## config.mk

```make
export PLATFORM = ihp-sg13g2
export DESIGN_NAME = xf100_lsu_flat
export DESIGN_NICKNAME = d
export VERILOG_FILES = /design/src/rtl/xf100_lsu_pkg.sv /design/src/rtl/xf100_lsu_if.sv /design/src/rtl/xf100_lsu_align.sv /design/src/rtl/xf100_lsu.sv /design/src/flat_wrapper.sv
export SDC_FILE = /design/constraint.sdc
export NUM_CORES = 1
export LEC_CHECK = 0
export BUFFER_PORTS_ARGS = -buffer_cell sg13g2_buf_4
export CAP_MARGIN = 0
export CORE_MARGIN = 22
export CORE_UTILIZATION = 30
export CTS_BUF_LIST = sg13g2_buf_4
export DETAILED_ROUTE_END_ITERATION = 8
export GPL_TIMING_DRIVEN = 0
export PLACE_DENSITY = 0.54
export RECOVER_POWER = 100
export SYNTH_ARGS = -nofsm -noshare
export SYNTH_HDL_FRONTEND = slang
export SYNTH_SLANG_ARGS = --single-unit
export TNS_END_PERCENT = 20
```

## constraint.sdc

```tcl
create_clock -name clk -period 2.5 [get_ports clk]
set_input_delay 0.375 -clock clk [delete_from_list [all_inputs] [get_ports clk]]
set_output_delay 0.375 -clock clk [all_outputs]
set_load 0.01 [all_outputs]
```

## src/rtl/xf100_lsu_pkg.sv

```systemverilog
// Shared definitions for the xf100 load/store unit: RAM geometry, access
// size encodings, FSM state encoding and the per-size byte-lane pattern.
package xf100_lsu_pkg;

   localparam int XF100_DATA_RAM_AW = 8;

   localparam logic [1:0] XF100_LSU_SIZE_B   = 2'd0;
   localparam logic [1:0] XF100_LSU_SIZE_H   = 2'd1;
   localparam logic [1:0] XF100_LSU_SIZE_W   = 2'd2;
   localparam logic [1:0] XF100_LSU_SIZE_RSV = 2'd3;

   typedef enum logic [2:0] {
      LSU_IDLE = 3'd0,
      LSU_ACC0 = 3'd1,
      LSU_ACC1 = 3'd2,
      LSU_WAIT = 3'd3,
      LSU_RSP  = 3'd4
   } lsu_state_e;

   // Byte-lane pattern of an access before it is shifted to its offset.
   function automatic logic [3:0] lsu_size_mask(input logic [1:0] size);
      case (size)
         XF100_LSU_SIZE_B: lsu_size_mask = 4'b0001;
         XF100_LSU_SIZE_H: lsu_size_mask = 4'b0011;
         XF100_LSU_SIZE_W: lsu_size_mask = 4'b1111;
         default:          lsu_size_mask = 4'b0000;
      endcase
   endfunction

endpackage

```

## src/rtl/xf100_lsu_if.sv

```systemverilog
// Execute-stage request/response handshake plus the data RAM port of the
// load/store unit. The slave modport is the LSU's view, master the other side.
interface xf100_lsu_if import xf100_lsu_pkg::*; #(
   parameter int AW = XF100_DATA_RAM_AW
) ();
   logic          lsu_i_valid;
   logic          lsu_o_ready;
   logic          lsu_i_wen;
   logic [1:0]    lsu_i_size;
   logic          lsu_i_unsigned;
   logic [31:0]   lsu_i_addr;
   logic [31:0]   lsu_i_wdata;
   logic          lsu_o_rsp_valid;
   logic          lsu_i_rsp_ready;
   logic [31:0]   lsu_o_rsp_rdata;
   logic          lsu_o_rsp_err;
   logic          lsu_o_ram_cs;
   logic          lsu_o_ram_wen;
   logic [3:0]    lsu_o_ram_mask;
   logic [AW-1:0] lsu_o_ram_addr;
   logic [7:0]    lsu_o_ram_wdat0;
   logic [7:0]    lsu_o_ram_wdat1;
   logic [7:0]    lsu_o_ram_wdat2;
   logic [7:0]    lsu_o_ram_wdat3;
   logic [7:0]    lsu_i_ram_rdat0;
   logic [7:0]    lsu_i_ram_rdat1;
   logic [7:0]    lsu_i_ram_rdat2;
   logic [7:0]    lsu_i_ram_rdat3;

   modport slave (
      input  lsu_i_valid, lsu_i_wen, lsu_i_size, lsu_i_unsigned, lsu_i_addr,
             lsu_i_wdata, lsu_i_rsp_ready,
             lsu_i_ram_rdat0, lsu_i_ram_rdat1, lsu_i_ram_rdat2, lsu_i_ram_rdat3,
      output lsu_o_ready, lsu_o_rsp_valid, lsu_o_rsp_rdata, lsu_o_rsp_err,
             lsu_o_ram_cs, lsu_o_ram_wen, lsu_o_ram_mask, lsu_o_ram_addr,
             lsu_o_ram_wdat0, lsu_o_ram_wdat1, lsu_o_ram_wdat2, lsu_o_ram_wdat3
   );

   modport master (
      output lsu_i_valid, lsu_i_wen, lsu_i_size, lsu_i_unsigned, lsu_i_addr,
             lsu_i_wdata, lsu_i_rsp_ready,
             lsu_i_ram_rdat0, lsu_i_ram_rdat1, lsu_i_ram_rdat2, lsu_i_ram_rdat3,
      input  lsu_o_ready, lsu_o_rsp_valid, lsu_o_rsp_rdata, lsu_o_rsp_err,
             lsu_o_ram_cs, lsu_o_ram_wen, lsu_o_ram_mask, lsu_o_ram_addr,
             lsu_o_ram_wdat0, lsu_o_ram_wdat1, lsu_o_ram_wdat2, lsu_o_ram_wdat3
   );
endinterface

```

## src/rtl/xf100_lsu_align.sv

```systemverilog
// Combinational lane steering: places store data and byte enables onto the
// two words an access may touch, and extracts/extends load data from them.
module xf100_lsu_align import xf100_lsu_pkg::*; (
   input  logic [1:0]  size,
   input  logic [1:0]  off,
   input  logic        is_unsigned,
   input  logic [31:0] st_wdata,
   output logic [31:0] st_data0,
   output logic [31:0] st_data1,
   output logic [3:0]  st_mask0,
   output logic [3:0]  st_mask1,
   input  logic [31:0] ld_lo,
   input  logic [31:0] ld_hi,
   output logic [31:0] ld_data
);
   logic [31:0] wdata_trim;
   logic [63:0] st_data64;
   logic [7:0]  st_mask8;
   logic [63:0] ld_shift;

   // Store side: drop bytes beyond the access size, then shift onto lanes.
   always_comb begin
      case (size)
         XF100_LSU_SIZE_B: wdata_trim = {24'h0, st_wdata[7:0]};
         XF100_LSU_SIZE_H: wdata_trim = {16'h0, st_wdata[15:0]};
         XF100_LSU_SIZE_W: wdata_trim = st_wdata;
         default:          wdata_trim = 32'h0;
      endcase
      st_data64 = {32'h0, wdata_trim} << {off, 3'b000};
      st_mask8  = {4'h0, lsu_size_mask(size)} << off;
      st_data0  = st_data64[31:0];
      st_data1  = st_data64[63:32];
      st_mask0  = st_mask8[3:0];
      st_mask1  = st_mask8[7:4];
   end

   // Load side: right-justify the addressed bytes and zero/sign extend.
   always_comb begin
      ld_shift = {ld_hi, ld_lo} >> {off, 3'b000};
      case (size)
         XF100_LSU_SIZE_B: ld_data = is_unsigned ? {24'h0, ld_shift[7:0]}
                                                 : {{24{ld_shift[7]}}, ld_shift[7:0]};
         XF100_LSU_SIZE_H: ld_data = is_unsigned ? {16'h0, ld_shift[15:0]}
                                                 : {{16{ld_shift[15]}}, ld_shift[15:0]};
         XF100_LSU_SIZE_W: ld_data = ld_shift[31:0];
         default:          ld_data = 32'h0;
      endcase
   end
endmodule

```

## src/rtl/xf100_lsu.sv

```systemverilog
// Load/store unit: one outstanding byte/half/word access, split into two RAM
// cycles when it straddles a word boundary, answered via valid/ready.
module xf100_lsu import xf100_lsu_pkg::*; #(
   parameter int AW = XF100_DATA_RAM_AW
) (
   input  logic        clk,
   input  logic        rst_n,
   xf100_lsu_if.slave  lsu
);
   lsu_state_e    state_q, state_d;
   logic          wen_q, wen_d;
   logic [1:0]    size_q, size_d;
   logic [1:0]    off_q, off_d;
   logic          uns_q, uns_d;
   logic          split_q, split_d;
   logic          err_q, err_d;
   logic [AW-1:0] word0_q, word0_d;
   logic [31:0]   wdata_q, wdata_d;
   logic [31:0]   lo_q, lo_d;
   logic [31:0]   hi_q, hi_d;

   logic          accept;
   logic [1:0]    req_off;
   logic [31:0]   rdat;
   logic [31:0]   st_data0, st_data1, ld_data;
   logic [3:0]    st_mask0, st_mask1;
   logic          unused_addr;

   assign accept      = lsu.lsu_i_valid & (state_q == LSU_IDLE);
   assign req_off     = lsu.lsu_i_addr[1:0];
   assign rdat        = {lsu.lsu_i_ram_rdat3, lsu.lsu_i_ram_rdat2,
                         lsu.lsu_i_ram_rdat1, lsu.lsu_i_ram_rdat0};
   assign unused_addr = ^lsu.lsu_i_addr[31:AW+2];

   xf100_lsu_align u_align (
      .size        (size_q),
      .off         (off_q),
      .is_unsigned (uns_q),
      .st_wdata    (wdata_q),
      .st_data0    (st_data0),
      .st_data1    (st_data1),
      .st_mask0    (st_mask0),
      .st_mask1    (st_mask1),
      .ld_lo       (lo_q),
      .ld_hi       (hi_q),
      .ld_data     (ld_data)
   );

   // Next state, request latching on accept and read-buffer capture.
   always_comb begin
      state_d = state_q;
      wen_d   = wen_q;
      size_d  = size_q;
      off_d   = off_q;
      uns_d   = uns_q;
      split_d = split_q;
      err_d   = err_q;
      word0_d = word0_q;
      wdata_d = wdata_q;
      lo_d    = lo_q;
      hi_d    = hi_q;
      case (state_q)
         LSU_IDLE: begin
            if (accept) begin
               wen_d   = lsu.lsu_i_wen;
               size_d  = lsu.lsu_i_size;
               uns_d   = lsu.lsu_i_unsigned;
               off_d   = req_off;
               word0_d = lsu.lsu_i_addr[AW+1:2];
               wdata_d = lsu.lsu_i_wdata;
               split_d = ((lsu.lsu_i_size == XF100_LSU_SIZE_H) && (req_off == 2'd3)) ||
                         ((lsu.lsu_i_size == XF100_LSU_SIZE_W) && (req_off != 2'd0));
               err_d   = (lsu.lsu_i_size == XF100_LSU_SIZE_RSV);
               state_d = err_d ? LSU_RSP : LSU_ACC0;
            end
         end
         LSU_ACC0: state_d = split_q ? LSU_ACC1 : (wen_q ? LSU_RSP : LSU_WAIT);
         LSU_ACC1: begin
            if (!wen_q) lo_d = rdat;
            state_d = wen_q ? LSU_RSP : LSU_WAIT;
         end
         LSU_WAIT: begin
            if (split_q) hi_d = rdat;
            else         lo_d = rdat;
            state_d = LSU_RSP;
         end
         LSU_RSP:  if (lsu.lsu_i_rsp_ready) state_d = LSU_IDLE;
         default:  state_d = LSU_IDLE;
      endcase
   end

   // Handshake, response and RAM port outputs decoded from the current state.
   always_comb begin
      lsu.lsu_o_ready     = (state_q == LSU_IDLE);
      lsu.lsu_o_rsp_valid = (state_q == LSU_RSP);
      lsu.lsu_o_rsp_err   = (state_q == LSU_RSP) && err_q;
      lsu.lsu_o_rsp_rdata = ((state_q == LSU_RSP) && !wen_q && !err_q) ? ld_data : 32'h0;
      lsu.lsu_o_ram_cs    = 1'b0;
      lsu.lsu_o_ram_wen   = 1'b0;
      lsu.lsu_o_ram_mask  = 4'h0;
      lsu.lsu_o_ram_addr  = '0;
      {lsu.lsu_o_ram_wdat3, lsu.lsu_o_ram_wdat2,
       lsu.lsu_o_ram_wdat1, lsu.lsu_o_ram_wdat0} = 32'h0;
      if (state_q == LSU_ACC0) begin
         lsu.lsu_o_ram_cs   = 1'b1;
         lsu.lsu_o_ram_wen  = wen_q;
         lsu.lsu_o_ram_addr = word0_q;
         if (wen_q) begin
            lsu.lsu_o_ram_mask = st_mask0;
            {lsu.lsu_o_ram_wdat3, lsu.lsu_o_ram_wdat2,
             lsu.lsu_o_ram_wdat1, lsu.lsu_o_ram_wdat0} = st_data0;
         end
      end else if (state_q == LSU_ACC1) begin
         lsu.lsu_o_ram_cs   = 1'b1;
         lsu.lsu_o_ram_wen  = wen_q;
         lsu.lsu_o_ram_addr = word0_q + AW'(1);
         if (wen_q) begin
            lsu.lsu_o_ram_mask = st_mask1;
            {lsu.lsu_o_ram_wdat3, lsu.lsu_o_ram_wdat2,
             lsu.lsu_o_ram_wdat1, lsu.lsu_o_ram_wdat0} = st_data1;
         end
      end
   end

   // State and latch registers with synchronous active-low reset.
   always_ff @(posedge clk) begin
      if (!rst_n) begin
         state_q <= LSU_IDLE;
         wen_q   <= 1'b0;
         size_q  <= 2'd0;
         off_q   <= 2'd0;
         uns_q   <= 1'b0;
         split_q <= 1'b0;
         err_q   <= 1'b0;
         word0_q <= '0;
         wdata_q <= 32'h0;
         lo_q    <= 32'h0;
         hi_q    <= 32'h0;
      end else begin
         state_q <= state_d;
         wen_q   <= wen_d;
         size_q  <= size_d;
         off_q   <= off_d;
         uns_q   <= uns_d;
         split_q <= split_d;
         err_q   <= err_d;
         word0_q <= word0_d;
         wdata_q <= wdata_d;
         lo_q    <= lo_d;
         hi_q    <= hi_d;
      end
   end
endmodule

```

## src/flat_wrapper.sv

```systemverilog
// flat-port wrapper written by rule: the top's interface ports become plain ports
module xf100_lsu_flat import xf100_lsu_pkg::*;
#(
   parameter int AW = XF100_DATA_RAM_AW
)
  (clk, rst_n, lsu_lsu_i_valid, lsu_lsu_i_wen, lsu_lsu_i_size, lsu_lsu_i_unsigned, lsu_lsu_i_addr, lsu_lsu_i_wdata, lsu_lsu_i_rsp_ready, lsu_lsu_i_ram_rdat0, lsu_lsu_i_ram_rdat1, lsu_lsu_i_ram_rdat2, lsu_lsu_i_ram_rdat3, lsu_lsu_o_ready, lsu_lsu_o_rsp_valid, lsu_lsu_o_rsp_rdata, lsu_lsu_o_rsp_err, lsu_lsu_o_ram_cs, lsu_lsu_o_ram_wen, lsu_lsu_o_ram_mask, lsu_lsu_o_ram_addr, lsu_lsu_o_ram_wdat0, lsu_lsu_o_ram_wdat1, lsu_lsu_o_ram_wdat2, lsu_lsu_o_ram_wdat3);
  xf100_lsu_if #(.AW(AW)) lsu_i ();
  input  logic clk;
  input  logic rst_n;
  input wire logic [$bits(lsu_i.lsu_i_valid)-1:0] lsu_lsu_i_valid;
  input wire logic [$bits(lsu_i.lsu_i_wen)-1:0] lsu_lsu_i_wen;
  input wire logic [$bits(lsu_i.lsu_i_size)-1:0] lsu_lsu_i_size;
  input wire logic [$bits(lsu_i.lsu_i_unsigned)-1:0] lsu_lsu_i_unsigned;
  input wire logic [$bits(lsu_i.lsu_i_addr)-1:0] lsu_lsu_i_addr;
  input wire logic [$bits(lsu_i.lsu_i_wdata)-1:0] lsu_lsu_i_wdata;
  input wire logic [$bits(lsu_i.lsu_i_rsp_ready)-1:0] lsu_lsu_i_rsp_ready;
  input wire logic [$bits(lsu_i.lsu_i_ram_rdat0)-1:0] lsu_lsu_i_ram_rdat0;
  input wire logic [$bits(lsu_i.lsu_i_ram_rdat1)-1:0] lsu_lsu_i_ram_rdat1;
  input wire logic [$bits(lsu_i.lsu_i_ram_rdat2)-1:0] lsu_lsu_i_ram_rdat2;
  input wire logic [$bits(lsu_i.lsu_i_ram_rdat3)-1:0] lsu_lsu_i_ram_rdat3;
  output wire logic [$bits(lsu_i.lsu_o_ready)-1:0] lsu_lsu_o_ready;
  output wire logic [$bits(lsu_i.lsu_o_rsp_valid)-1:0] lsu_lsu_o_rsp_valid;
  output wire logic [$bits(lsu_i.lsu_o_rsp_rdata)-1:0] lsu_lsu_o_rsp_rdata;
  output wire logic [$bits(lsu_i.lsu_o_rsp_err)-1:0] lsu_lsu_o_rsp_err;
  output wire logic [$bits(lsu_i.lsu_o_ram_cs)-1:0] lsu_lsu_o_ram_cs;
  output wire logic [$bits(lsu_i.lsu_o_ram_wen)-1:0] lsu_lsu_o_ram_wen;
  output wire logic [$bits(lsu_i.lsu_o_ram_mask)-1:0] lsu_lsu_o_ram_mask;
  output wire logic [$bits(lsu_i.lsu_o_ram_addr)-1:0] lsu_lsu_o_ram_addr;
  output wire logic [$bits(lsu_i.lsu_o_ram_wdat0)-1:0] lsu_lsu_o_ram_wdat0;
  output wire logic [$bits(lsu_i.lsu_o_ram_wdat1)-1:0] lsu_lsu_o_ram_wdat1;
  output wire logic [$bits(lsu_i.lsu_o_ram_wdat2)-1:0] lsu_lsu_o_ram_wdat2;
  output wire logic [$bits(lsu_i.lsu_o_ram_wdat3)-1:0] lsu_lsu_o_ram_wdat3;
  assign lsu_i.lsu_i_valid = lsu_lsu_i_valid;
  assign lsu_i.lsu_i_wen = lsu_lsu_i_wen;
  assign lsu_i.lsu_i_size = lsu_lsu_i_size;
  assign lsu_i.lsu_i_unsigned = lsu_lsu_i_unsigned;
  assign lsu_i.lsu_i_addr = lsu_lsu_i_addr;
  assign lsu_i.lsu_i_wdata = lsu_lsu_i_wdata;
  assign lsu_i.lsu_i_rsp_ready = lsu_lsu_i_rsp_ready;
  assign lsu_i.lsu_i_ram_rdat0 = lsu_lsu_i_ram_rdat0;
  assign lsu_i.lsu_i_ram_rdat1 = lsu_lsu_i_ram_rdat1;
  assign lsu_i.lsu_i_ram_rdat2 = lsu_lsu_i_ram_rdat2;
  assign lsu_i.lsu_i_ram_rdat3 = lsu_lsu_i_ram_rdat3;
  assign lsu_lsu_o_ready = lsu_i.lsu_o_ready;
  assign lsu_lsu_o_rsp_valid = lsu_i.lsu_o_rsp_valid;
  assign lsu_lsu_o_rsp_rdata = lsu_i.lsu_o_rsp_rdata;
  assign lsu_lsu_o_rsp_err = lsu_i.lsu_o_rsp_err;
  assign lsu_lsu_o_ram_cs = lsu_i.lsu_o_ram_cs;
  assign lsu_lsu_o_ram_wen = lsu_i.lsu_o_ram_wen;
  assign lsu_lsu_o_ram_mask = lsu_i.lsu_o_ram_mask;
  assign lsu_lsu_o_ram_addr = lsu_i.lsu_o_ram_addr;
  assign lsu_lsu_o_ram_wdat0 = lsu_i.lsu_o_ram_wdat0;
  assign lsu_lsu_o_ram_wdat1 = lsu_i.lsu_o_ram_wdat1;
  assign lsu_lsu_o_ram_wdat2 = lsu_i.lsu_o_ram_wdat2;
  assign lsu_lsu_o_ram_wdat3 = lsu_i.lsu_o_ram_wdat3;
  xf100_lsu #(.AW(AW)) u_core (.clk(clk), .rst_n(rst_n), .lsu(lsu_i));
endmodule
```

# --- After elaboration in Yosys (flattened, before gate mapping) ---
# Cells that the tools add are included.
classes:
  n_addsub: 1
  mul: 0
  n_div: 0
  order_cmp: 0
  eq_ne: 14
  n_shift: 3
  mux: 41
  bitwise: 1
  reduce_logical: 16
ops:
  columns: ["operator", "n"]
  rows:
  - ["one-hot mux 32 bit (3 select lines)", 2]
  - ["2-to-1 mux 32 bit", 5]
  - ["2-to-1 mux 8 bit", 18]
  - ["one-hot mux 32 bit (2 select lines)", 1]
  - ["<< shifter 32 x 5 -> 64 bit", 1]
  - [">> shifter 64 x 5 -> 32 bit", 1]
  - ["2-to-1 mux 4 bit", 4]
  - ["2-to-1 mux 3 bit", 5]
  - ["one-hot mux 3 bit (5 select lines)", 1]
  - ["one-hot mux 4 bit (3 select lines)", 1]
  - ["adder 8 x 1 -> 8 bit, second input constant", 1]
  - ["== test 2 bit, second input constant", 4]
  - ["<< shifter 4 x 2 -> 8 bit", 1]
  - ["== test 3 x 2 -> 1 bit, second input constant", 2]
  - ["inequality test 2 bit, second input constant", 3]
  - ["AND reduction 2 bit", 3]
  - ["logical AND 1 bit", 5]
  - ["== test 2 x 1 -> 1 bit, second input constant", 2]
  - ["2-to-1 mux 1 bit", 4]
  - ["nonzero test 2 bit", 2]
  - ["== test 3 x 1 -> 1 bit, second input constant", 1]
  - ["== test 3 bit, second input constant", 1]
  - ["zero test 3 bit", 1]
  - ["AND reduction 3 bit", 1]
  - ["other kinds (5)", 6]
word_totals:
  regBits: 115
  latchBits: 0
  ram_bits: 0
  rom_bits: 0
  in_bits: 104
  out_inout_bits: 81
  word_cells: 87
  n_memories: 0

# --- Longest topological paths before layout ---
# Gate-level depths: netlist of the first run.
logic_depth:
  ltp_word: 6
  ltp_mapped: 9
  depth_no_buf: 4

# --- By module ---
# From an unflattened synthesis of the first run, not the netlist that was laid out.
hier_totals:
  cells_unflattened: 952
  hier_area_um2: 14773.9
modules_own_cells:
  columns: ["mod", "instances", "cells_per_inst", "area_per_inst_um2", "seq_area_each_um2"]
  rows:
  - ["xf100_lsu", 1, 649, 11195.0, 5633.7]
  - ["xf100_lsu_align", 1, 303, 3578.9, 0.0]

# --- Worst setup path after synthesis of the first run ---
# OpenSTA, ideal clock, no wires.
synth_path:
  path_type: "reg-to-output"
  startpoint: "register u_core.state_q[1]"
  endpoint: "output port lsu_lsu_o_ram_wdat1[4]"
  arrival_ns: 1.072
  required_time_ns: 2.125
  path_slack_ns: 1.053
  stages_incl_launch_ff: 10
  path_buffers: 5
  path_cell_list: "dfrbpq_1 > buf_16 > nand2b_2 > buf_8 > or2_2 > buf_4 > or2_1 > buf_4 > buf_8 > o21ai_1"
synth_between:
  elab_chain_len: 3
  elab_cells_between_ends: 4
  cone_classes: "2 x eq/ne; 2 x mux"
synth_rtl:
  columns: ["element", "line", "rtl"]
  rows:
  - ["start, declared", "xf100_lsu.sv:10", "lsu_state_e state_q, state_d;"]
  - ["start signal, assigned", "xf100_lsu.sv:140", "state_q <= state_d;"]
  - ["== test 3 x 2 -> 1 bit", "xf100_lsu.sv:113", "end else if (state_q == LSU_ACC1) begin"]
  - ["2-to-1 mux 8 bit", "xf100_lsu.sv:113", null]
  - ["2-to-1 mux 8 bit (*)", "xf100_lsu.sv:104", "if (state_q == LSU_ACC0) begin"]
  - ["end, declared", "flat_wrapper.sv:30", "output wire logic [$bits(lsu_i.lsu_o_ram_wdat1)-1:0] lsu_lsu_o_ram_wdat1;"]
# Every way passes the cells marked *; elsewhere a longest branch is shown, timed or not.

# --- Final worst setup path of the first run ---
layout_path:
  startpoint: "register u_core.state_q[1]"
  endpoint: "output port lsu_lsu_o_ram_wdat2[6]"
layout_between:
  elab_chain_len: 3
  elab_cells_between_ends: 4
  cone_classes: "2 x eq/ne; 2 x mux"
layout_rtl:
  columns: ["element", "line", "rtl"]
  rows:
  - ["== test 3 x 2 -> 1 bit", "xf100_lsu.sv:113", null]
  - ["2-to-1 mux 8 bit", "xf100_lsu.sv:113", null]
  - ["2-to-1 mux 8 bit (*)", "xf100_lsu.sv:104", null]
  - ["end, declared", "flat_wrapper.sv:31", "output wire logic [$bits(lsu_i.lsu_o_ram_wdat2)-1:0] lsu_lsu_o_ram_wdat2;"]
# Marks and branches as above.

==> results.ini, run 1 <==
[outcome]
outcome=finished with violations
violations=max-fanout violations

[yosys]
synth_cell_types=35
synth.area.top_cells=dfrbpq_1 (40%), mux2_1 (16%), mux4_1 (8.7%)
synth_warnings=1
synth_top_area_frac=0.3997
synth_seq_area_share=0.3997
avgSynthCellArea_um2=18.53
synth_top_area_cell=dfrbpq_1
synthCells=708
syn_area_um2=13120
ys_seq_elements=107

[floorplan]
die_h_um=253.1
row_count=55
core_um2=43410
start_util=0.3022
die_area_um2=64060
tap_cells=0
io-pin-count=185
die_width_um=253.1

[cts]
ctsHoldBuffers=0
tritoncts=done
cts_sinks=107
clk_latency_ns=0.32
cts_root_buffer=buf_4
clkTransAtPathRegs_ns=0.06
htree_levels=4
cts.path.max_buffers=2
cts_buffers=17

[global_route]
track_usage=0.07991
grt_pass1_vias=6725
grt_pass1_wl_mm=55.25
gr-total-overflow=0
grt_start_max_net_pins=17
grt_antenna_before_repair=0

[job]
maxCapViolCount=0

[timing]
finalSetupViolCount=0
worst_slew_pin_slew_ns=0.4659
hold_viol_final=0
fin_crit_sh=0.9355
rsz0062_at_grt=false
maxSlewViolCount=0
fmax_mhz=427.6
skew_ns=0.01737
setup_ws_ns=0.1613
relSlewSlack=0.8142
fanout_violations=1
tns_ns=0
finalCriticalPeriod_ns=2.339

[routing]
drt-initial-drc-count=352
routed_via_density=5.814
antenna_left=0
post_drt_wl_per_cell_um=36.36
drc=0
firstDrtPassIters=4
num_vias=6134
routed_wirelength_mm=38.36

[finish]
n_fill_cell=2774
drive_above_1_share=0.1848
area_growth_pct=27.18
nNetsFinal=1156
antenna_cells=0

[place]
dp_hpwl_mm=31.42
place_ws_ns=0.04500
portBuffers=161
place_congestion=0.5522

[worst_setup_path]
start_kind=flop
end_kind=output port
critPathKind=flop to output port
cp.arrival_ns=1.96
worst-endpoint-required_ns=2.12
cp_max_fo=8

[power]
power_density_nw_per_um2=256.3
leakagePower_uw=1.752
ir_worst_vdd_mv=5.580
total_power_uw=4275

[hold_path]
min_path_type=input pin to flop

==> registers in the layout, summed over array words and instances, names as in the netlist <==
register	cells
u_core.uns_q	1
u_core.wen_q	1
u_core.err_q	1
u_core.word0_q	8
u_core.wdata_q	32
u_core.split_q	1
u_core.off_q	2
u_core.lo_q	32
u_core.hi_q	24
u_core.size_q	2
u_core.state_q	3
==> where the power goes <==
part           switching (µW)  internal, µW
registers                76.0          2470
logic                     465           596
clock network             410           256
total                     952          3320
==> layout by cell type, fill, tap and decap left out, types with 13 or more instances in the layout <==
cell | synthesis | layout
a21oi_1 | 31 | 31
dfrbpq_1 | 107 | 107
nand2_1 | 52 | 53
dlygate4sd2_1 | 0 | 22
buf_2 | 15 | 13
tiehi | 1 | 107
mux2_1 | 115 | 115
inv_1 | 8 | 13
a21o_1 | 15 | 15
buf_4 | 12 | 153
and2_1 | 108 | 108
o21ai_1 | 60 | 60
buf_1 | 24 | 103
mux4_1 | 30 | 30
a22oi_1 | 25 | 25
==> cells by family (layout without fill, tap and decap cells) <==
group,count (synthesis),in the layout,synth area share
DFF,107,107,0.3997
buffers and inverters,77,318,0.07429
muxes,152,152,0.2569
and+or+nand+nor,235,235,0.1649
other,1,107,0.0005534
xor gates and xnor gates,3,3,0.003320
AOI/OAI and AO/OA,133,133,0.1004
==> final timing paths <==
check                           slack (ns)                 from  cells past startpoint                endpoint
worst min-delay path                  0.30  lsu_lsu_i_rsp_ready                      4       u_core.state_q[2]
worst min register to register        0.39       u_core.lo_q[4]                      2          u_core.lo_q[4]
worst max-delay path                  0.16    u_core.state_q[1]                     12  lsu_lsu_o_ram_wdat2[6]
worst max register to register        0.47    u_core.state_q[1]                      9         u_core.lo_q[14]
==> timing repair <==
| action | CTS | global route |
|---|---|---|
| endpoints found under the setup margin | 15 | 21 |
| setup buffers | 0 | 1 |
| gates cloned | 0 | 0 |
| gates resized for setup | 5 | 3 |
| pin swaps | 0 | 4 |
==> per-stage QoR <==
step                hold WS [ns]  utilization  area, µm²  std cells
floorplan                 0.3130            -      13890        814
global placement          0.3581       0.3737      16220        975
detailed placement        0.3607       0.3832      16640       1032
CTS                       0.2745       0.3898      16920       1054
global route              0.2475       0.3843      16680       1055
finish                    0.2989       0.3843      16680       1055
==> cells in the mapped netlist <==
master,instances
mux2_1,115
and2_1,108
dfrbpq_1,107
o21ai_1,60
nand2_1,52
a21oi_1,31
mux4_1,30
a22oi_1,25
buf_1,24
buf_8,17
a21o_1,15
buf_2,15
buf_4,12
nand2b_1,11
nor2b_1,11
nor3_1,9
inv_1,8
nor2_1,8
mux2_2,7
nand4_1,7
nor4_2,6
nand3_1,5
nor2_2,4
nand2_2,3
or2_1,3
xor2_1,3
a221oi_1,2
and3_1,2
nor3_2,2
and4_1,1
buf_16,1
nand2b_2,1
nand3b_1,1
or2_2,1
tiehi,1
==> layout make-up <==
type | instances | area, µm² | share of cell area
clock buffers | 17 | 246.8 | 0.01479
inverters | 8 | 43.55 | 0.002610
flip-flops and latches | 107 | 5242 | 0.3142
plain buffers | 69 | 774.7 | 0.04644
multi-input cells | 523 | 6871 | 0.4119
tie cells | 107 | 776.6 | 0.04655
clock inverters | 5 | 27.22 | 0.001631
repair buffers | 219 | 2700 | 0.1618
==> layer usage <==
metal | vias to the layer above | track usage | wire length [µm]
Metal5 | - | 0 | 0
Metal4 | 0 | 0.0004740 | 914
Metal3 | 122 | 0.1381 | 18380
Metal2 | 2806 | 0.1857 | 19060
Metal1 | 3206 | - | -
==> critical path, stage by stage (launching register included) <==
cell and delay, ns:
dfrbpq_1 0.21, buf_16 0.09, nand2b_2 0.09, buf_4 0.09
or2_2 0.13, buf_4 0.08, or2_1 0.11, buf_4 0.07
buf_2 0.13, buf_1 0.11, buf_1 0.17, o21ai_1 0.20
buf_4 0.16
(Power assumes the default switching activity.)
==> run 2, diff against run 1 <==
CELL_PAD_IN_SITES_DETAIL_PLACEMENT = 1   (was default)
CELL_PAD_IN_SITES_GLOBAL_PLACEMENT = 2   (was default)
PLACE_DENSITY = 0.73   (was 0.54)
clock period = 2.3 ns   (was 2.5 ns; I/O delays follow)
==> run 2 against run 1 <==
The run still ends with max-fanout violations unresolved. First-iteration DRC count fell by 18%. Sequential power rose by 8.6%. Sequential share of layout area fell by 0.19 points. Clock power is 10% higher. Clock-buffer cell count unchanged. Global-route usage up 0.49 points. Routed wire length up 6.9%. Largest power group unchanged.
==> results.ini, run 2 (synthesized netlist as in run 1, its figures left out) <==
[power]
leakagePower_uw=1.671  ; -4.6%
ir_worst_vdd_mv=5.156  ; -7.6%
power_density_nw_per_um2=279.7  ; +9.1%
total_power_uw=4694  ; +9.8%

[finish]
final_common_cell=buf_4
final_cells=1058  ; +0.28%
area_growth_pct=27.97
fin_util=0.3867  ; +0.002383
antenna_cells=0  ; unchanged
final_cell_mix=buf_4 (165), mux2_1 (115), and2_1 (108), dfrbpq_1 (107), tiehi (107)
nNetsFinal=1159  ; +0.26%
drive_above_1_share=0.2117  ; +0.02689
largestRegisters=u_core.lo_q: 32 flops, u_core.wdata_q: 32 flops, u_core.hi_q: 24 flops

[floorplan]
die_area_um2=64060  ; unchanged
row_count=55  ; unchanged
die_h_um=253.1  ; unchanged
core_um2=43410  ; unchanged
die_width_um=253.1  ; unchanged
start_util=0.3022  ; unchanged
tap_cells=0  ; unchanged
io-pin-count=185  ; unchanged

[worst_setup_path]
cp_max_fo=8  ; unchanged
cp.arrival_ns=1.83  ; -0.13 ns
crit_start=u_core.off_q[0]
worst-endpoint-required_ns=1.96  ; -0.16 ns
start_kind=flop
r2r_start=u_core.state_q[1]
end_kind=output port
critPathKind=flop to output port

[cts]
cts_buffers=17  ; unchanged
clkTransAtPathRegs_ns=0.06  ; about the same
tritoncts=done
cts.path.max_buffers=2  ; unchanged
clk_latency_ns=0.32  ; about the same
cts_root_buffer=buf_4
htree_levels=4  ; unchanged
cts_sinks=107  ; unchanged

[timing]
relSlewSlack=0.7998  ; -0.01436
tns_ns=0  ; unchanged
fmax_mhz=459.8
worst_slew_pin_slew_ns=0.5019  ; +0.03600 ns
skew_ns=0.01173  ; -0.005639 ns
rsz0062_at_grt=false
finalCriticalPeriod_ns=2.175
fin_crit_sh=0.9456
maxSlewViolCount=0  ; unchanged
fanout_violations=1  ; unchanged
finalSetupViolCount=0  ; unchanged
hold_viol_final=0  ; unchanged

[routing]
post_drt_wl_per_cell_um=38.76  ; +6.6%
num_vias=6214  ; +1.3%
drt-initial-drc-count=289  ; -18%
drc=0  ; unchanged
wl_metal3_mm=19.00  ; +3.3%
metal2_length_mm=20.68  ; +8.5%
wl_metal4_mm=1.258  ; +38%
firstDrtPassIters=4  ; unchanged
antenna_left=0  ; unchanged
routed_wirelength_mm=41.00  ; +6.9%
routed_via_density=5.873  ; +1.0%

[global_route]
use_metal2=0.2016  ; +0.01585
gr-total-overflow=0  ; unchanged
grt_pass1_wl_mm=58.57  ; +6.0%
grt-busiest-layer=Metal2
track_usage=0.08480  ; +0.004893
grt_use_metal4=0.001557  ; +0.001083
grt_pass1_vias=6783  ; +0.86%
grt_antenna_before_repair=0  ; unchanged
grt_start_max_net_pins=17  ; unchanged
grt_use_metal3=0.1423  ; +0.004159

[place]
place_congestion=0.5417  ; -1.9%
portBuffers=161  ; unchanged
place_inst=1032  ; unchanged
dp_hpwl_mm=33.51  ; +6.6%

[outcome]
violations=max-fanout violations
outcome=finished with violations

[hold_path]
hold_start=lsu_lsu_i_rsp_ready
min_path_type=input pin to flop

[job]
maxCapViolCount=0  ; unchanged

run 2: worst paths after layout:
| check | to | slack [ns] | depth (start not counted) |
|---|---|---|---|
| worst min-delay path | u_core.state_q[2] | 0.26 | 4 |
| worst max register to register | u_core.wdata_q[11] | 0.36 | 9 |
| worst min register to register | u_core.state_q[1] | 0.38 | 2 |
| worst max-delay path | lsu_lsu_o_ram_wdat3[4] | 0.13 | 10 |
run 2: worst max-delay path: stages (launching register included):
cell      delay (ns)
dfrbpq_1        0.21
buf_8           0.08
buf_4           0.11
inv_1           0.05
buf_4           0.09
buf_1           0.18
buf_1           0.17
buf_2           0.16
a21o_1          0.14
o21ai_1         0.16
buf_4           0.15
run 2: final cells by class:
class,count,area [µm²]
Buffer,69,803.8
Clock buffer,17,246.8
Clock inverter,5,27.22
Fill cell,3052,26620
Inverter,8,43.55
Multi-Input combinational cell,523,6906
Sequential cell,107,5242
Tie cell,107,776.6
Timing Repair Buffer,222,2740
run 2: where the power goes:
group	switching [µW]	internal, µW
clock	456	278
sequential	84.0	2680
combinational	526	665
total	1070	3630
run 2: metrics by stage:
stage / hold slack [ns] / setup WS, ns / area, µm²
after floorplan: 0.3130 / 0.8828 / 13890
after global placement: 0.3632 / 0.5776 / 16220
after detailed placement: 0.3594 / -0.05543 / 16640
after CTS: 0.2442 / -0.002848 / 16940
after global routing: 0.2269 / 0.0002067 / 16790
final: 0.2592 / 0.1252 / 16790
run 2: what timing repair did:
item,in CTS,in global routing
pin swaps,2,4
resized for setup,11,20
hold endpoints to repair,0,0
hold buffers,0,0
setup buffers,1,3
setup endpoints to repair,29,51
run 2: per-layer routing:
metal	vias to the layer above	share of wire
Metal1	3231	-
Metal2	2837	0.50
Metal3	140	0.46
Metal4	6	0.031
Metal5	-	0.0017
==> run 3, diff against run 2 <==
CORE_ASPECT_RATIO = 0.8   (was default)
RECOVER_POWER = default   (was 100)
clock period = 2.6 ns   (was 2.3 ns; I/O delays follow)
==> run 3 against run 2 <==
The run still ends with max-fanout violations unresolved. Sequential share of layout area decreased by 0.26 points. Flip-flop and latch count unchanged. Routed wire length decreased by 2.2%. Via count decreased by 1.6%. Combinational power decreased by 11%. Core utilization increased by 0.50 points. Die area increased by 0.18%. Critical path type unchanged. Largest power group unchanged. Highest routed layer unchanged.
==> results.ini, run 3 (synthesized netlist as in run 1, its figures left out) <==
[outcome]
outcome=finished with violations
violations=max-fanout violations

[cts]
tritoncts=done
cts.path.max_buffers=2  ; unchanged
cts_buffers=17  ; unchanged
cts_sinks=107  ; unchanged
htree_levels=4  ; unchanged
cts_root_buffer=buf_4
clk_latency_ns=0.32  ; about the same
postCtsSetupRepairBufs=0  ; -1
clkTransAtPathRegs_ns=0.06  ; about the same

[finish]
design_area_um2=16920  ; +0.83%
nNetsFinal=1155  ; -0.35%
antenna_cells=0  ; unchanged
area_growth_pct=29.04
largestRegisters=u_core.lo_q: 32 flops, u_core.wdata_q: 32 flops, u_core.hi_q: 24 flops
final_common_cell=buf_4
n_fill_cell=2989  ; -2.1%
final_cell_mix=buf_4 (190), mux2_1 (115), and2_1 (108), dfrbpq_1 (107), tiehi (107)
drive_above_1_share=0.2400  ; +0.02832

[timing]
maxSlewViolCount=0  ; unchanged
fin_crit_sh=0.9142
finalCriticalPeriod_ns=2.377
fanout_violations=1  ; unchanged
hold_viol_final=0  ; unchanged
worst_slew_pin_slew_ns=0.4636  ; -0.03831 ns
fmax_mhz=420.7
setup_ws_ns=0.2230  ; +0.09773 ns
skew_ns=0.01393  ; +0.002199 ns
rsz0062_at_grt=false
tns_ns=0  ; unchanged
finalSetupViolCount=0  ; unchanged
relSlewSlack=0.8151  ; +0.01528

[power]
p_comb_frac=0.253  ; about the same
switching_share=0.2283  ; +0.001245
p_switching_uw=954.0  ; -10%
sequentialPowerShare=0.587  ; -0.003
power_density_nw_per_um2=246.9  ; -12%
clockPowerShare=0.160  ; +0.003
internal_power_uw=3224  ; -11%
leakagePower_uw=1.664  ; -0.37%
ir_worst_vdd_mv=3.349  ; -35%

[global_route]
grt_pass1_wl_mm=57.23  ; -2.3%
track_usage=0.08230  ; -0.002504
grt_start_max_net_pins=17  ; unchanged
grt_antenna_before_repair=0  ; unchanged
gr-total-overflow=0  ; unchanged
grt_pass1_vias=6737  ; -0.68%

[floorplan]
io-pin-count=185  ; unchanged
die_width_um=277.8  ; +9.8%
die_h_um=231.0  ; -8.7%
row_count=49  ; -11%
tap_cells=0  ; unchanged
die_area_um2=64170  ; +0.18%
start_util=0.3036  ; +0.001408
core_um2=43210  ; -0.46%

[place]
dp_hpwl_mm=33.04  ; -1.4%
postPlaceCellArea_um2=16640  ; unchanged
place_congestion=0.5070  ; -6.4%
place_ws_ns=0.2325  ; +0.2879 ns
portBuffers=161  ; unchanged

[routing]
routed_wirelength_mm=40.09  ; -2.2%
post_drt_wl_per_cell_um=38.03  ; -1.9%
antenna_left=0  ; unchanged
drc=0  ; unchanged
firstDrtPassIters=4  ; unchanged
num_vias=6113  ; -1.6%
routed_via_density=5.800  ; -1.3%
drt-initial-drc-count=240  ; -17%

[worst_setup_path]
ff2ff_setup_slack_ns=0.81  ; +0.45 ns
critPathKind=flop to output port
cp_max_fo=8  ; unchanged
rr_worst_depth=10  ; +1
r2r_start=u_core.state_q[1]
r2r_end=u_core.hi_q[8]
cp.arrival_ns=1.99  ; +0.16 ns
end_kind=output port
start_kind=flop
worst-endpoint-required_ns=2.21  ; +0.25 ns

[hold_path]
whs_path_depth=4  ; unchanged
min_to=u_core.state_q[2]
min_path_type=input pin to flop
hold_start=lsu_lsu_i_rsp_ready

[job]
maxCapViolCount=0  ; unchanged

run 3: metal layers:
| layer | routed length [µm] | global-route usage |
|---|---|---|
| Metal5 | 16 | 0 |
| Metal2 | 19940 | 0.1856 |
| Metal4 | 696 | 0 |
| Metal3 | 19430 | 0.1469 |
run 3: what timing repair did:
item                       CTS  global route
setup endpoints to repair    9            12
pin swaps                    0             1
hold buffers                 0             0
gates resized for setup      2             4
run 3: power groups by stage:
stage / Sequential, µW / Combinational [µW] / Clock [µW]
after global routing: 2460 / 1140 / 753
final: 2460 / 1060 / 668
after floorplan: 2460 / 740 / 0
after global placement: 2490 / 1000 / 0
after detailed placement: 2500 / 1060 / 0
after CTS: 2460 / 1060 / 692
run 3: how the worst max path moves through the flow:
stage                 startpoint                      end  slack (ns)  cells after the start
2_1_floorplan  u_core.state_q[1]   lsu_lsu_o_ram_wdat1[4]        1.14                      9
3_3_place_gp   u_core.state_q[1]   lsu_lsu_o_ram_wdat2[5]        0.86                     10
3_5_place_dp     u_core.off_q[0]   lsu_lsu_o_rsp_rdata[6]        0.23                      9
4_1_cts          u_core.off_q[0]  lsu_lsu_o_rsp_rdata[30]        0.05                     11
5_1_grt        u_core.state_q[1]    lsu_lsu_o_ram_mask[1]       0.002                     10
6_report        u_core.size_q[1]   lsu_lsu_o_ram_wdat0[7]        0.22                      9
run 3: critical path, cell delays in order (launching register included):
cell and delay, ns:
dfrbpq_1 0.24, buf_8 0.10, buf_1 0.17, nor2b_1 0.15, buf_4 0.14, buf_8 0.09
buf_1 0.24, a22oi_1 0.16, o21ai_1 0.21, buf_4 0.16
run 3: cell type report:
cell class / instances / area (µm²) / share of cell area
Timing Repair Buffer: 218 / 2760 / 0.1631
Tie cell: 107 / 776.6 / 0.04588
Multi-Input combinational cell: 523 / 6898 / 0.4076
Sequential cell: 107 / 5242 / 0.3097
Inverter: 8 / 43.55 / 0.002573
Buffer: 69 / 930.8 / 0.05500
Clock inverter: 5 / 27.22 / 0.001608
Clock buffer: 17 / 246.8 / 0.01458
run 3: stage by stage:
stage / total power (µW) / hold WS, ns / util / cells
CTS: 4209 / 0.2898 / 0.3915 / 1054
finish: 4179 / 0.3123 / 0.3917 / 1054
global placement: 3497 / 0.3732 / 0.3755 / 975
global route: 4353 / 0.2696 / 0.3917 / 1054
floorplan: 3196 / 0.3130 / - / 814
detailed placement: 3553 / 0.3776 / 0.3850 / 1032
